This design was run with a modified .lib file in place of the original IHP SG13G2 PDK's. Gate delays, capacitances and power were changed (see the excerpt below), so these are not the results of the original IHP SG13G2. The PDK's .lef, .gds and wire RC files are unchanged.

[src/rtl/ms_uart_rx_core.sv]
// ms_uart_rx_core -- receive-side serial engine of the MS UART.
// Oversamples RX at OVS ticks per bit, deserialises DATA_W-bit frames LSB
// first, checks start / optional parity / one or two stop bits and issues a
// one-cycle write strobe toward the RX FIFO together with the error flags.
module ms_uart_rx_core #(
    parameter int DATA_W = 8,
    parameter int OVS    = 16
) (
    input  logic              CLK,
    input  logic              RESET,
    input  logic              RX,
    input  logic [15:0]       UBRR,
    input  logic              RX_EN,
    input  logic              PAR_EN,
    input  logic              PAR_ODD,
    input  logic              STOP2,
    input  logic              FIFO_FULL,
    input  logic              CLR_ERR,
    output logic [DATA_W-1:0] RX_DATA,
    output logic              RX_WR,
    output logic              FRAME_ERR,
    output logic              PARITY_ERR,
    output logic              OVERRUN,
    output logic              BUSY
);

    localparam int TC_W  = $clog2(OVS);
    localparam int BIT_W = $clog2(DATA_W);

    // Tick-in-bit value at which the bit centre is sampled.
    localparam logic [TC_W-1:0]  TC_MID   = TC_W'(OVS / 2 - 1);
    localparam logic [BIT_W-1:0] BIT_LAST = BIT_W'(DATA_W - 1);

    typedef enum logic [2:0] {
        S_IDLE,
        S_START,
        S_DATA,
        S_PARITY,
        S_STOP1,
        S_STOP2
    } state_t;

    // Synchronizer and edge-detect flops.
    logic              r_rx_meta;
    logic              r_rx_s;
    logic              r_rx_s_d;

    // Baud tick generator.
    logic [15:0]       r_baud_cnt;
    logic [15:0]       r_ubrr_l;
    logic [TC_W-1:0]   r_tc;

    // Frame state.
    state_t            r_state;
    logic              r_busy;
    logic [DATA_W-1:0] r_shreg;
    logic [BIT_W-1:0]  r_bit_idx;
    logic              r_ferr;
    logic              r_perr;

    // Registered outputs.
    logic [DATA_W-1:0] r_rx_data;
    logic              r_rx_wr;
    logic              r_frame_err;
    logic              r_parity_err;
    logic              r_overrun;

    logic              w_tick;
    logic              w_mid;
    logic              w_start_det;
    logic              w_par_exp;
    logic              w_complete;
    logic              w_ferr_done;

    assign w_tick      = (r_baud_cnt == r_ubrr_l);
    assign w_mid       = w_tick && (r_tc == TC_MID);

    // A falling edge is required, so a held-low line (break) never re-arms
    // the receiver until it has gone high again.
    assign w_start_det = RX_EN && (r_state == S_IDLE) && r_rx_s_d && !r_rx_s;

    // Value the parity bit must carry for the byte now in the shift register.
    assign w_par_exp   = (^r_shreg) ^ PAR_ODD;

    // The frame completes on the mid-sample of its last stop bit.
    assign w_complete  = w_mid && (((r_state == S_STOP1) && !STOP2) ||
                                   (r_state == S_STOP2));

    // Frame error including the stop bit being sampled right now.
    assign w_ferr_done = r_ferr || !r_rx_s;

    // Two-flop synchronizer on the asynchronous RX pin plus one delay flop
    // for falling-edge detection; all idle high so reset looks like a quiet line.
    always_ff @(posedge CLK) begin
        if (RESET) begin
            r_rx_meta <= 1'b1;
            r_rx_s    <= 1'b1;
            r_rx_s_d  <= 1'b1;
        end else begin
            // NOTE: non-blocking assignments make each flop take the previous
            // stage's old value, which is what builds a real shift chain.
            r_rx_meta <= RX;
            r_rx_s    <= r_rx_meta;
            r_rx_s_d  <= r_rx_s;
        end
    end

    // Free-running baud counter and tick-in-bit counter; both are realigned
    // to the start edge so the mid-bit sample lands in the bit centre.
    always_ff @(posedge CLK) begin
        if (RESET) begin
            r_baud_cnt <= '0;
            r_ubrr_l   <= '0;
            r_tc       <= '0;
        end else begin
            // Divisor is frozen for the duration of a frame.
            if (r_state == S_IDLE) begin
                r_ubrr_l <= UBRR;
            end

            if (w_start_det) begin
                r_baud_cnt <= '0;
                r_tc       <= '0;
            end else if (w_tick) begin
                r_baud_cnt <= '0;
                r_tc       <= r_tc + TC_W'(1);
            end else begin
                r_baud_cnt <= r_baud_cnt + 16'd1;
            end
        end
    end

    // Receive FSM with registered completion outputs and sticky overrun.
    always_ff @(posedge CLK) begin
        if (RESET) begin
            r_state      <= S_IDLE;
            r_busy       <= 1'b0;
            r_shreg      <= '0;
            r_bit_idx    <= '0;
            r_ferr       <= 1'b0;
            r_perr       <= 1'b0;
            r_rx_data    <= '0;
            r_rx_wr      <= 1'b0;
            r_frame_err  <= 1'b0;
            r_parity_err <= 1'b0;
            r_overrun    <= 1'b0;
        end else begin
            // Write strobe is a single-cycle pulse unless re-asserted below.
            r_rx_wr <= 1'b0;

            // NOTE: the overrun set further down is a later non-blocking
            // assignment to the same flop, so it wins over this clear.
            if (CLR_ERR) begin
                r_overrun <= 1'b0;
            end

            if (!RX_EN) begin
                // Disabling the receiver abandons any frame in flight.
                r_state <= S_IDLE;
                r_busy  <= 1'b0;
            end else begin
                case (r_state)
                    S_IDLE: begin
                        if (w_start_det) begin
                            r_state   <= S_START;
                            r_busy    <= 1'b1;
                            r_ferr    <= 1'b0;
                            r_perr    <= 1'b0;
                            r_bit_idx <= '0;
                        end
                    end

                    S_START: begin
                        if (w_mid) begin
                            if (r_rx_s) begin
                                // Line back high at the centre: a glitch.
                                r_state <= S_IDLE;
                                r_busy  <= 1'b0;
                            end else begin
                                r_state   <= S_DATA;
                                r_bit_idx <= '0;
                            end
                        end
                    end

                    S_DATA: begin
                        if (w_mid) begin
                            r_shreg <= {r_rx_s, r_shreg[DATA_W-1:1]};
                            if (r_bit_idx == BIT_LAST) begin
                                r_bit_idx <= '0;
                                r_state   <= PAR_EN ? S_PARITY : S_STOP1;
                            end else begin
                                r_bit_idx <= r_bit_idx + BIT_W'(1);
                            end
                        end
                    end

                    S_PARITY: begin
                        if (w_mid) begin
                            if (r_rx_s != w_par_exp) begin
                                r_perr <= 1'b1;
                            end
                            r_state <= S_STOP1;
                        end
                    end

                    S_STOP1: begin
                        if (w_mid) begin
                            if (!r_rx_s) begin
                                r_ferr <= 1'b1;
                            end
                            if (STOP2) begin
                                r_state <= S_STOP2;
                            end else begin
                                r_state <= S_IDLE;
                                r_busy  <= 1'b0;
                            end
                        end
                    end

                    S_STOP2: begin
                        if (w_mid) begin
                            if (!r_rx_s) begin
                                r_ferr <= 1'b1;
                            end
                            r_state <= S_IDLE;
                            r_busy  <= 1'b0;
                        end
                    end

                    default: begin
                        r_state <= S_IDLE;
                        r_busy  <= 1'b0;
                    end
                endcase

                // Publish the frame; errored frames are still delivered.
                if (w_complete) begin
                    r_rx_data    <= r_shreg;
                    r_frame_err  <= w_ferr_done;
                    r_parity_err <= r_perr && PAR_EN;
                    if (FIFO_FULL) begin
                        r_overrun <= 1'b1;
                    end else begin
                        r_rx_wr <= 1'b1;
                    end
                end
            end
        end
    end

    assign RX_DATA    = r_rx_data;
    assign RX_WR      = r_rx_wr;
    assign FRAME_ERR  = r_frame_err;
    assign PARITY_ERR = r_parity_err;
    assign OVERRUN    = r_overrun;
    assign BUSY       = r_busy;

endmodule
[config.mk]
export PLATFORM = ihp-sg13g2
export DESIGN_NAME = ms_uart_rx_core
export DESIGN_NICKNAME = d
export VERILOG_FILES = /design/src/rtl/ms_uart_rx_core.sv
export SDC_FILE = /design/constraint.sdc
export NUM_CORES = 1
export LEC_CHECK = 0
export BUFFER_PORTS_ARGS = -buffer_cell sg13g2_buf_2
export CAP_MARGIN = 20
export CORE_MARGIN = 20
export CORE_UTILIZATION = 37
export DETAILED_ROUTE_END_ITERATION = 16
export LIB_FILES = /design/modified/sg13g2_stdcell_typ_1p20V_25C.lib
export SYNTH_ARGS = -nofsm -noshare
export SYNTH_HDL_FRONTEND = slang
export SYNTH_SLANG_ARGS = --single-unit
[constraint.sdc]
create_clock -name CLK -period 1.48 [get_ports CLK]
set_input_delay 0.148 -clock CLK [delete_from_list [all_inputs] [get_ports CLK]]
set_output_delay 0.148 -clock CLK [all_outputs]
set_load 0.1 [all_outputs]
[ihp-sg13g2_excerpts/config.mk]
# From ihp-sg13g2/config.mk (excerpt)
# The design's config.mk overrides what is set with ?=.
export DONT_USE_CELLS += \
sg13g2_lgcp_1 \
sg13g2_sighold \
sg13g2_slgcp_1 \
sg13g2_dfrbp_2
export IO_PLACER_V ?= Metal2
export IO_PLACER_H ?= Metal3
export MIN_ROUTING_LAYER    ?= Metal2
export MAX_ROUTING_LAYER    ?= Metal5
[ihp-sg13g2_excerpts/tech.lef]
# From ihp-sg13g2/lef/sg13g2_tech.lef (excerpt)
LAYER Metal1
  TYPE ROUTING ;
  DIRECTION HORIZONTAL ;
  PITCH 0.42 ;
  WIDTH 0.16 ;
END Metal1
LAYER Metal2
  TYPE ROUTING ;
  DIRECTION VERTICAL ;
  PITCH 0.48 ;
  WIDTH 0.20 ;
END Metal2
LAYER Metal3
  TYPE ROUTING ;
  DIRECTION HORIZONTAL ;
  PITCH 0.42 ;
  WIDTH 0.20 ;
END Metal3
LAYER Metal4
  TYPE ROUTING ;
  DIRECTION VERTICAL ;
  PITCH 0.48 ;
  WIDTH 0.20 ;
END Metal4
LAYER Metal5
  TYPE ROUTING ;
  DIRECTION HORIZONTAL ;
  PITCH 0.42 ;
  WIDTH 0.20 ;
END Metal5
# From ihp-sg13g2/lef/sg13g2_stdcell.lef (excerpt)
SITE CoreSite
  CLASS CORE ;
  SIZE 0.48 BY 3.78 ;
END CoreSite
[ihp-sg13g2_excerpts/setRC.tcl]
# From ihp-sg13g2/setRC.tcl (excerpt)
# Resistance in kohm and capacitance in pF, per um of wire. Final timing uses extracted values instead.
set_layer_rc -layer Metal2 -resistance 2.53519E-03 -capacitance 1.69121E-04
set_layer_rc -layer Metal3 -resistance 1.54329E-03 -capacitance 1.82832E-04
set_layer_rc -layer Metal4 -resistance 6.31424E-04 -capacitance 1.66454E-04
set_layer_rc -layer Metal5 -resistance 6.84051E-04 -capacitance 8.57431E-05
set_wire_rc -signal -resistance 2.07259E-03 -capacitance 1.73072E-04
set_wire_rc -clock -resistance 2.48603E-03 -capacitance 1.44812E-04
[ihp-sg13g2_excerpts/modified/cells.lib]
/* Modified .lib (not the original IHP SG13G2 values) */
/* Excerpt of the modified library that the flow read. Cells: for some kinds of gate, the type with
   the most instances after synthesis of run 1. It also covers part of the worst setup path after
   synthesis of run 1. Some of that path's arcs have their delay table, with only the index points
   near the path's slews and loads. Of an arc's conditions, only those that set its delay on the
   path are kept. The other tables are samples, cut to their first index points. Other cells,
   attributes and tables are omitted. */
/* /design/modified/sg13g2_stdcell_typ_1p20V_25C.lib (modified) */
library (sg13g2_stdcell_typ_1p20V_25C) {
  delay_model : table_lookup;
  capacitive_load_unit (1,pf);
  leakage_power_unit : "1pW";
  time_unit : "1ns";
  voltage_unit : "1V";
  nom_voltage : 1.2;
  power_lut_template (POWER_7x7ds1) {
    variable_1 : input_transition_time;
    variable_2 : total_output_net_capacitance;
  }
  lu_table_template (TIMING_DELAY_7x7ds1) {
    variable_1 : input_net_transition;
    variable_2 : total_output_net_capacitance;
  }
  power_lut_template (passive_POWER_7x1ds1) {
    variable_1 : input_transition_time;
  }
  cell (sg13g2_a21oi_1) {
    area : 9.072;
    cell_leakage_power : 66.3967;
    pin (Y) {
      direction : "output";
      function : "!((A1*A2)+B1)";
      max_capacitance : 0.3;
      timing () {
        related_pin : "A1";
        timing_sense : negative_unate;
        timing_type : combinational;
        cell_rise (TIMING_DELAY_7x7ds1) {
          index_1 ("0.0186, 0.0966, 0.174");
          index_2 ("0.001, 0.0234");
          values ( \
            "0.0370591, 0.141175", \
            "0.0573918, 0.166818", \
            "0.0685219, 0.188377" \
          );
        }
      }
    }
    pin (A1) {
      direction : "input";
      capacitance : 0.00265225;
    }
    pin (A2) {
      direction : "input";
      capacitance : 0.00268355;
    }
    pin (B1) {
      direction : "input";
      capacitance : 0.0025329;
    }
  }
  cell (sg13g2_and4_1) {
    area : 14.5152;
    cell_leakage_power : 168.619;
    pin (X) {
      direction : "output";
      function : "(A*B*C*D)";
      max_capacitance : 0.3;
      timing () {
        related_pin : "B";
        timing_sense : positive_unate;
        timing_type : combinational;
        cell_rise (TIMING_DELAY_7x7ds1) {
          index_1 ("0.0186, 0.0966");
          index_2 ("0.001, 0.0234, 0.039");
          values ( \
            "0.173513, 0.286684, 0.347838", \
            "0.213583, 0.327141, 0.388937" \
          );
        }
      }
    }
    pin (A) {
      direction : "input";
      capacitance : 0.00225128;
    }
    pin (B) {
      direction : "input";
      capacitance : 0.002371;
    }
    pin (C) {
      direction : "input";
      capacitance : 0.00236663;
    }
    pin (D) {
      direction : "input";
      capacitance : 0.00237419;
    }
  }
  cell (sg13g2_buf_1) {
    area : 7.2576;
    cell_leakage_power : 86.0473;
    pin (X) {
      direction : "output";
      function : "A";
      max_capacitance : 0.3;
    }
    pin (A) {
      direction : "input";
      capacitance : 0.00190125;
    }
  }
  cell (sg13g2_buf_2) {
    area : 9.072;
    pin (X) {
      direction : "output";
      function : "A";
      max_capacitance : 0.6;
      timing () {
        related_pin : "A";
        timing_sense : positive_unate;
        timing_type : combinational;
        cell_rise (TIMING_DELAY_7x7ds1) {
          index_1 ("0.0186, 0.0966");
          index_2 ("0.001, 0.0468");
          values ( \
            "0.0420512, 0.0946515", \
            "0.0701313, 0.123542" \
          );
        }
      }
    }
    pin (A) {
      direction : "input";
      capacitance : 0.00220018;
    }
  }
  cell (sg13g2_dfrbpq_1) {
    area : 48.9888;
    cell_leakage_power : 459.464;
    pin (Q) {
      direction : "output";
      function : "IQ";
      max_capacitance : 0.3;
      timing () {
        related_pin : "CLK";
        timing_sense : non_unate;
        timing_type : rising_edge;
        cell_fall (TIMING_DELAY_7x7ds1) {
          index_1 ("0.0186, 0.0966");
          index_2 ("0.001, 0.0234");
          values ( \
            "0.220628, 0.299039", \
            "0.274408, 0.353" \
          );
        }
      }
    }
    pin (CLK) {
      direction : "input";
      capacitance : 0.00207726;
      internal_power () {
        rise_power (passive_POWER_7x1ds1) {
          index_1 ("0.0186, 0.0966, 0.174");
          values ( \
            "0.010384, 0.0100209, 0.0100457" \
          );
        }
      }
    }
    pin (D) {
      direction : "input";
      capacitance : 0.00106471;
    }
    pin (RESET_B) {
      direction : "input";
      capacitance : 0.00381499;
    }
    ff (IQ,IQN) {
      clear : "RESET_B'";
      clocked_on : "CLK";
      next_state : "D";
    }
  }
  cell (sg13g2_inv_1) {
    area : 5.4432;
    cell_leakage_power : 65.5233;
    pin (Y) {
      direction : "output";
      function : "!(A)";
      max_capacitance : 0.3;
      timing () {
        related_pin : "A";
        timing_sense : negative_unate;
        timing_type : combinational;
        cell_rise (TIMING_DELAY_7x7ds1) {
          index_1 ("0.0186, 0.0966, 0.174");
          index_2 ("0.001, 0.0234");
          values ( \
            "0.0226212, 0.0933866", \
            "0.0438167, 0.140117", \
            "0.0544052, 0.177133" \
          );
        }
      }
    }
    pin (A) {
      direction : "input";
      capacitance : 0.0025807;
    }
  }
  cell (sg13g2_mux2_1) {
    area : 18.144;
    cell_leakage_power : 167.511;
    pin (X) {
      direction : "output";
      function : "(!S*A0)+(S*A1)";
      max_capacitance : 0.3;
      timing () {
        related_pin : "S";
        timing_sense : negative_unate;
        timing_type : combinational;
        when : "(A0 * !A1)";
        cell_fall (TIMING_DELAY_7x7ds1) {
          index_1 ("0.0186, 0.0966");
          index_2 ("0.001, 0.0234, 0.039");
          values ( \
            "0.1095, 0.1617, 0.190241", \
            "0.135874, 0.188018, 0.216654" \
          );
        }
      }
      internal_power () {
        related_pin : "S";
        rise_power (POWER_7x7ds1) {
          index_1 ("0.0186, 0.0966");
          index_2 ("0.001, 0.0234, 0.039");
          values ( \
            "0.0119813, 0.0124837, 0.01252", \
            "0.0118608, 0.0123377, 0.0124148" \
          );
        }
      }
    }
    pin (A0) {
      direction : "input";
      capacitance : 0.00197419;
    }
    pin (A1) {
      direction : "input";
      capacitance : 0.00204807;
    }
    pin (S) {
      direction : "input";
      capacitance : 0.00358572;
    }
  }
  cell (sg13g2_nand2_1) {
    area : 7.2576;
    cell_leakage_power : 70.6837;
    pin (Y) {
      direction : "output";
      function : "!(A*B)";
      max_capacitance : 0.3;
      timing () {
        related_pin : "A";
        timing_sense : negative_unate;
        timing_type : combinational;
        cell_rise (TIMING_DELAY_7x7ds1) {
          index_1 ("0.0186, 0.0966");
          index_2 ("0.001, 0.0234, 0.039");
          values ( \
            "0.0245354, 0.0938091, 0.140504", \
            "0.047202, 0.139874, 0.188234" \
          );
        }
      }
    }
    pin (A) {
      direction : "input";
      capacitance : 0.00245304;
    }
    pin (B) {
      direction : "input";
      capacitance : 0.0025314;
    }
  }
  cell (sg13g2_nor2_1) {
    area : 7.2576;
    cell_leakage_power : 68.8265;
    pin (Y) {
      direction : "output";
      function : "!(A+B)";
      max_capacitance : 0.3;
    }
    pin (A) {
      direction : "input";
      capacitance : 0.00203726;
    }
    pin (B) {
      direction : "input";
      capacitance : 0.00195577;
    }
  }
  cell (sg13g2_nor4_2) {
    area : 21.7728;
    pin (Y) {
      direction : "output";
      function : "!(A+B+C+D)";
      max_capacitance : 0.6;
      timing () {
        related_pin : "A";
        timing_sense : negative_unate;
        timing_type : combinational;
        cell_rise (TIMING_DELAY_7x7ds1) {
          index_1 ("0.0186, 0.0966");
          index_2 ("0.001, 0.0468");
          values ( \
            "0.160134, 0.556004", \
            "0.19679, 0.593453" \
          );
        }
      }
    }
    pin (A) {
      direction : "input";
      capacitance : 0.00385845;
    }
    pin (B) {
      direction : "input";
      capacitance : 0.0038305;
    }
    pin (C) {
      direction : "input";
      capacitance : 0.00380028;
    }
    pin (D) {
      direction : "input";
      capacitance : 0.00370776;
    }
  }
  cell (sg13g2_o21ai_1) {
    area : 9.072;
    cell_leakage_power : 154.501;
    pin (Y) {
      direction : "output";
      function : "!((A1+A2)*B1)";
      max_capacitance : 0.3;
      timing () {
        related_pin : "A1";
        timing_sense : negative_unate;
        timing_type : combinational;
        cell_rise (TIMING_DELAY_7x7ds1) {
          index_1 ("0.0186, 0.0966");
          index_2 ("0.001, 0.0234");
          values ( \
            "0.0828835, 0.277297", \
            "0.118232, 0.31748" \
          );
        }
      }
    }
    pin (A1) {
      direction : "input";
      capacitance : 0.00225894;
    }
    pin (A2) {
      direction : "input";
      capacitance : 0.0022382;
    }
    pin (B1) {
      direction : "input";
      capacitance : 0.00215045;
    }
  }
  cell (sg13g2_or2_1) {
    area : 9.072;
    cell_leakage_power : 98.8097;
    pin (X) {
      direction : "output";
      function : "(A+B)";
      max_capacitance : 0.3;
      timing () {
        related_pin : "A";
        timing_sense : positive_unate;
        timing_type : combinational;
        cell_rise (TIMING_DELAY_7x7ds1) {
          index_1 ("0.0186, 0.0966");
          index_2 ("0.001, 0.0234, 0.039");
          values ( \
            "0.0512937, 0.11133, 0.150854", \
            "0.0851127, 0.145625, 0.185198" \
          );
        }
      }
    }
    pin (A) {
      direction : "input";
      capacitance : 0.00162938;
    }
    pin (B) {
      direction : "input";
      capacitance : 0.0015161;
    }
  }
  cell (sg13g2_tiehi) {
    area : 7.2576;
    cell_leakage_power : 59.8081;
    pin (L_HI) {
      direction : "output";
      function : "1";
    }
  }
  cell (sg13g2_xor2_1) {
    area : 14.5152;
    cell_leakage_power : 120.131;
    pin (X) {
      direction : "output";
      function : "(A^B)";
      max_capacitance : 0.3;
      timing () {
        related_pin : "B";
        timing_sense : positive_unate;
        timing_type : combinational;
        when : "!A";
        cell_fall (TIMING_DELAY_7x7ds1) {
          index_1 ("0.0966, 0.174");
          index_2 ("0.001, 0.0234, 0.039");
          values ( \
            "0.107691, 0.167553, 0.201625", \
            "0.128096, 0.189464, 0.223944" \
          );
        }
      }
      internal_power () {
        related_pin : "B";
        rise_power (POWER_7x7ds1) {
          index_1 ("0.0186, 0.0966, 0.174");
          index_2 ("0.001, 0.0234, 0.039");
          values ( \
            "0.00630832, 0.00593661, 0.00574444", \
            "0.00568967, 0.00564039, 0.00551623", \
            "0.00555149, 0.0055703, 0.00547918" \
          );
        }
      }
    }
    pin (A) {
      direction : "input";
      capacitance : 0.0042515;
    }
    pin (B) {
      direction : "input";
      capacitance : 0.00380035;
    }
  }
}
Results with the modified .lib:
Use of the excerpt's cells after synthesis of run 1
cells by type
  cell              number  area of all instances (um^2)
  dfrbpq_1          68      3331.2
  nand2_1           47      341.1
  a21oi_1           31      281.2
  nor2_1            28      203.2
  xor2_1            27      391.9
  mux2_1            20      362.9
  buf_1             18      130.6
  inv_1             8       43.5
  and4_1            7       101.6
  or2_1             6       54.4
  o21ai_1           5       45.4
  nor4_2            4       87.1
  buf_2             1       9.1
  tiehi             1       7.3
  other types (16)  101     1097.7
  all cells         372     6488.3

Cell delays on the worst setup path before layout of run 1
OpenSTA, ideal clock, no wires.

launch
  path kind = reg-to-reg
  clock arrival at the launching flip-flop = 0.0000 ns

arcs
  cell      arc       edge in and out  input transition (ns)  load capacitance (pF)  arc delay (ns)
  dfrbpq_1  CLK to Q  rise to fall     0.0000                 0.0198                 0.2736
  xor2_1    B to X    fall to fall     0.0978                 0.0039                 0.1158
  nor4_2    A to Y    fall to rise     0.0604                 0.0047                 0.2118
  and4_1    A to X    rise to rise     0.1507                 0.0022                 0.2253
  buf_2     A to X    rise to rise     0.0522                 0.0131                 0.0681
  and4_1    B to X    rise to rise     0.0297                 0.0032                 0.1906
  buf_4     A to X    rise to rise     0.0566                 0.0290                 0.0856
  mux2_1    S to X    rise to fall     0.0352                 0.0011                 0.1153

end of the path
  arrival = 1.2861 ns
  required time = 1.3095 ns
  setup slack = 0.0234 ns

Results with the modified .lib:
==> impl_metrics.csv, run 1 <==
group,metric,value,unit
setup_path,rr_endpoint,"r_shreg[0]",
placed_design,post-place-ws,-0.110,ns
floorplanning,ioPinCount,38,
routing,drt-total-wl,12000,um
floorplanning,dieWidth,172,um
routing,first_pass_iters,4,
finish,finalNonFillerCells,559,
cts,clk_latency,0.22,ns
worst_hold_path,holdPathEnd,"RX_WR",
setup_path,crit_required,1.53,ns
cts,htree_levels,4,
finish,syn_to_final_growth,28.9,%
power_and_ir_drop,ir_drop,10.5,mV
floorplanning,dieArea,29700,um2
setup_path,reg2regPathDepth,7,
setup_path,crit_path_end_kind,"flip-flop",
setup_path,rr_startpoint,"r_ubrr_l[1]",
timing,fin_crit_sh,103,%
floorplanning,die_h,172,um
timing,holdWs,0.0671,ns
finish,fin_nets,574,
cts,cts_made_buffers,17,
routing,wl_per_cell,21.4,um
cts,clkSinkCount,68,
cts,cts-root-buf,"buf_4",
grt,grt_pass1_wl,19000,um
placed_design,hpwlAfterDp,9020,um
grt,grt_max_degree,17,
timing,finalHoldViolCount,0,
timing,setup_viol,8,
routing,via_count,2973,
cts,clkTransAtPathRegs,0.02,ns
finish,antenna_cells,0,
timing,slew_violations,0,
timing,drv_fanout,1,
logic_synthesis,synth-seq-cells,68,
floorplanning,nWellTaps,0,
routing,viasPerCell,5.32,
logic_synthesis,synth_warnings,1,
logic_synthesis,synth.distinct_cells,30,
logic_synthesis,ys_top_cells_by_area,"dfrbpq_1, xor2_1, mux2_1, nand2_1, a21oi_1",
power_and_ir_drop,powerDensity,461,nW/um2
power_and_ir_drop,leakagePower,569,nW
timing,rsz0062_at_grt,"yes",
setup_path,critPathArrivalTime,1.57,ns
logic_synthesis,synth_common_cells,"dfrbpq_1, nand2_1, a21oi_1, nor2_1, xor2_1",
setup_path,cp_max_fo,8,
logic_synthesis,synthCells,372,
finish,layout-drive-gt1-share,18.4,%
floorplanning,initial_utilization,38.2,%
logic_synthesis,synth_top_cell_by_area,"dfrbpq_1",
grt,first_global_vias,2989,
worst_hold_path,hold_path_depth,2,
timing,skew,0.00370,ns
run_status,violations,"fanout limit, setup timing",
cts,cts_tree,"done",
floorplanning,core,17000,um2
timing,finalCriticalPeriod,1.52,ns
finish,final_util,49.3,%
worst_hold_path,hold_class,"in2reg",
setup_path,start_kind,"flip-flop",
grt,track_usage,5.69,%
routing,drc_errors,0,
cts,clockBufferDepth,2,
placed_design,routabilityCongestion,0.482,
setup_path,r2r_slack,-0.04,ns
job,max_cap_violations,0,
worst_hold_path,worstHoldStart,"FIFO_FULL",
logic_synthesis,synth_ff_type,"dfrbpq_1",
timing,slew_headroom,87.1,%
logic_synthesis,syn_area,6490,um2
floorplanning,num_rows,34,
grt,overflow,0,
logic_synthesis,yosysSeqAreaShare,51.3,%
routing,detail_route.iter0.violations,115,
run_status,status,"complete, but fails checks",
logic_synthesis,netlist.area_leader.share,51.3,%
logic_synthesis,yosys.cell_count.top_type,"dfrbpq_1",
setup_path,worstSetupPathType,"reg2reg",
routing,ant_nets,0,
logic_synthesis,postSynthAreaPerCell,17.4,um2
placed_design,port_buffers,37,
grt,grt_antenna_before_repair,0,
timing,fmax,658,MHz
power_and_ir_drop,power,3.86,mW
timing,worst_slack,-0.0402,ns
placed_design,dp_cells,520,
timing,tightest_slew,0.324,ns
[kinds of logic (layout without fill, tap and decap cells)]
kind of cell	count (synthesis)	in the layout	share of synthesized area, %
AO/OA/AOI/OAI	45	45	6.85
AND/OR/NAND/NOR	169	169	23.9
buffers and inverters	28	148	3.05
flip-flops	68	68	51.3
other	1	68	0.112
multiplexers	20	20	5.59
XOR/XNOR	41	41	9.17
[how the worst max path moves through the flow]
| stage | start | end | slack (ns) | depth (start not counted) |
|---|---|---|---|---|
| global placement | r_ubrr_l[14] | RX_WR | -0.09 | 7 |
| detailed placement | r_baud_cnt[12] | RX_WR | -0.11 | 7 |
| CTS | r_ubrr_l[9] | r_shreg[0] | -0.08 | 7 |
| finish | r_ubrr_l[1] | r_shreg[0] | -0.04 | 7 |
| floorplan | r_baud_cnt[7] | r_shreg[3] | 0.02 | 7 |
| global route | r_ubrr_l[1] | r_shreg[0] | -0.13 | 7 |
[through the flow]
step           cell area (um2)  setup TNS, ns
4_1_cts                   8220         -0.611
3_5_place_dp              7630          -1.19
3_3_place_gp              7630         -0.885
6_report                  8360         -0.277
2_1_floorplan             6970              0
5_1_grt                   8360          -2.23
[critical path, stage by stage, from the launching register on]
cell and delay (ns):
dfrbpq_1 0.25, xor2_1 0.11, nor4_2 0.24, and4_1 0.30
buf_1 0.07, and4_1 0.19, buf_8 0.08, mux2_1 0.12
[power breakdown]
group	internal (mW)	switching (mW)
registers	2.38	0.0141
clock network	0.806	0.451
logic	0.0903	0.110
[area by class of cell]
cell class	count	area (um2)
Clock buffer	29	501
Fill cell	1008	8600
Inverter	8	43.5
Multi-Input combinational cell	275	3020
Sequential cell	68	3340
Tie cell	68	494
Timing Repair Buffer	111	963
[registers in the layout, indices dropped and copies added (netlist names), 3 cells and up]
| name | count |
|---|---|
| RX_DATA | 8 |
| r_ubrr_l | 16 |
| r_tc | 4 |
| r_bit_idx | 3 |
| r_shreg | 8 |
| r_baud_cnt | 16 |
| r_state | 3 |
[layout by cell type (no fill, tap or decap), types with 2 or more instances in the layout]
master,n
tiehi,68
dfrbpq_1,64
buf_2,59
buf_1,59
nand2_1,46
a21oi_1,28
xor2_1,27
nor2_1,22
nor2b_1,21
mux2_1,20
buf_8,20
nand3_1,15
xnor2_1,14
nand4_1,11
inv_1,8
and4_1,7
nor2_2,6
or2_1,6
nor3_1,5
o21ai_1,5
a21o_1,5
or3_1,4
nor4_2,4
and2_1,4
nand2b_1,4
nor3_2,4
dfrbpq_2,4
nor4_1,3
a21oi_2,3
and3_1,3
a221oi_1,3
nand3b_1,2
buf_4,2
[metal layers]
metal	up-vias	routed length [um]	GRT usage, %
Metal2	1273	7040	15.6
Metal3	77	4600	8.01
Metal5	-	0	0
Metal4	0	339	0
Metal1	1623	-	-
[what timing repair did]
action                     4_1_cts  5_1_grt
setup buffers                    5        6
gates resized for setup         10       25
hold buffers                     0        0
hold endpoints to repair         0        0
pin swaps                        8       21
setup endpoints to repair       27       41
(Power assumes the default switching activity.)
==> run 2, diff against run 1 <==
Settings changed: GPL_ROUTABILITY_DRIVEN set to 0, SETUP_SLACK_MARGIN set to 0.05.
Clock period 1.48 ns to 1.7 ns, I/O delays scaled along.
Results with the modified .lib:
==> impl_metrics.csv, run 2 (synthesis gave the netlist of run 1 again) <==
group,metric,value,unit
timing,finalHoldViolCount,0,
cts,cts_made_buffers,17,
placed_design,port_buffers,37,
floorplanning,num_rows,34,
timing,rsz0062_at_grt,"yes",
finish,fin_nets,542,
power_and_ir_drop,leakagePower,592,nW
finish,design_area,7980,um2
timing,finalCriticalPeriod,1.56,ns
finish,finalNonFillerCells,527,
finish,final_common_cell,"tiehi",
placed_design,placed_area,7450,um2
finish,top_regs,"r_baud_cnt x16, r_ubrr_l x16",
worst_hold_path,hold_class,"in2reg",
grt,overflow,0,
timing,tightest_slew,0.321,ns
setup_path,crit_required,1.73,ns
finish,layout-drive-gt1-share,14.6,%
placed_design,post-place-ws,0.0673,ns
grt,grt_pass1_wl,18400,um
power_and_ir_drop,power,3.35,mW
floorplanning,dieWidth,172,um
routing,via_count,2840,
routing,ant_nets,0,
finish,final_util,47.0,%
floorplanning,initial_utilization,38.2,%
timing,fmax,641,MHz
timing,skew,0.00280,ns
cts,clk_latency,0.23,ns
floorplanning,dieArea,29700,um2
cts,clkTransAtPathRegs,0.02,ns
floorplanning,core,17000,um2
power_and_ir_drop,powerDensity,419,nW/um2
placed_design,dp_cells,496,
routing,wl_per_cell,21.8,um
run_status,violations,"fanout limit",
timing,setup_viol,0,
placed_design,hpwlAfterDp,9020,um
finish,syn_to_final_growth,23.0,%
grt,grt_max_degree,17,
setup_path,worst_path_most_repeated_cell,"and4_2",
setup_path,worstSetupPathType,"reg2reg",
setup_path,start_kind,"flip-flop",
cts,clockBufferDepth,2,
timing,tns,0,ns
cts,cts_tree,"done",
grt,grt_antenna_before_repair,0,
floorplanning,nWellTaps,0,
cts,cts-root-buf,"buf_4",
run_status,status,"complete, but fails checks",
setup_path,path_cells,"buf_1 > and4_2 > and4_2 > nand4_1 > xor2_1 > nor2_1",
job,max_cap_violations,0,
setup_path,crit_path_end_kind,"flip-flop",
routing,first_pass_iters,4,
routing,detail_route.iter0.violations,141,
routing,drc_errors,0,
setup_path,max_stage_delay,0.32,ns
timing,slew_violations,0,
timing,worst_slack,0.139,ns
timing,slew_headroom,87.2,%
timing,fin_crit_sh,91.8,%
grt,first_global_vias,2910,
setup_path,critPathSlowestCell,"and4_2",
setup_path,critPathArrivalTime,1.59,ns
setup_path,cp_max_fo,6,
routing,viasPerCell,5.39,
cts,htree_levels,4,
timing,drv_fanout,1,
floorplanning,ioPinCount,38,
finish,final_cell_mix,"tiehi, dfrbpq_1, buf_2, nand2_1, buf_1",
cts,postCtsHoldBufs,0,
finish,antenna_cells,0,
routing,drt-total-wl,11500,um
grt,track_usage,5.61,%
cts,clkSinkCount,68,
power_and_ir_drop,ir_drop,6.43,mV
timing,holdWs,0.0769,ns
floorplanning,die_h,172,um
## run 2: cell count changes in the layout (fill, tap and decap cells not counted), sizes merged
cell  delta
buf     -32
## run 2: timing repair
| action | in CTS | in global routing |
|---|---|---|
| gates resized for setup | 0 | 6 |
| setup buffers | 0 | 2 |
| endpoints found under the setup margin | 0 | 21 |
## run 2: layout make-up
type                    count  area [um2]
multi-input cells         275        2960
flip-flops and latches     68        3330
repair buffers             79         644
inverters                   8        43.5
tie cells                  68         494
clock buffers              29         501
fillers                  1019        8980
## run 2: metal layers
layer,wire length [um],global-route usage [%],vias to the layer above
Metal4,238,0,0
Metal1,-,-,1558
Metal3,4660,8.05,61
Metal5,0,0,-
Metal2,6620,15.2,1221
## run 2: critical path, delay by kind of cell (launching register included)
kind	cells	cell delay (ns)
XOR/XNOR	1	0.12
flip-flops	1	0.26
AND/OR/NAND/NOR	4	0.90
buffers and inverters	1	0.09
## run 2: path summary, 6_finish.rpt
check	from	end	slack, ns	depth (start not counted)
setup / recovery	r_baud_cnt[1]	r_baud_cnt[10]	0.14	6
hold / removal	RESET	r_ferr	0.08	2
setup reg to reg	r_baud_cnt[1]	r_baud_cnt[10]	0.14	6
hold reg to reg	r_rx_meta	r_rx_s	0.36	1
## run 2: report_power, final
group	total, mW	internal [mW]	switching (mW)
registers	2.09	2.07	0.0144
logic	0.157	0.0688	0.0882
clock network	1.10	0.702	0.401
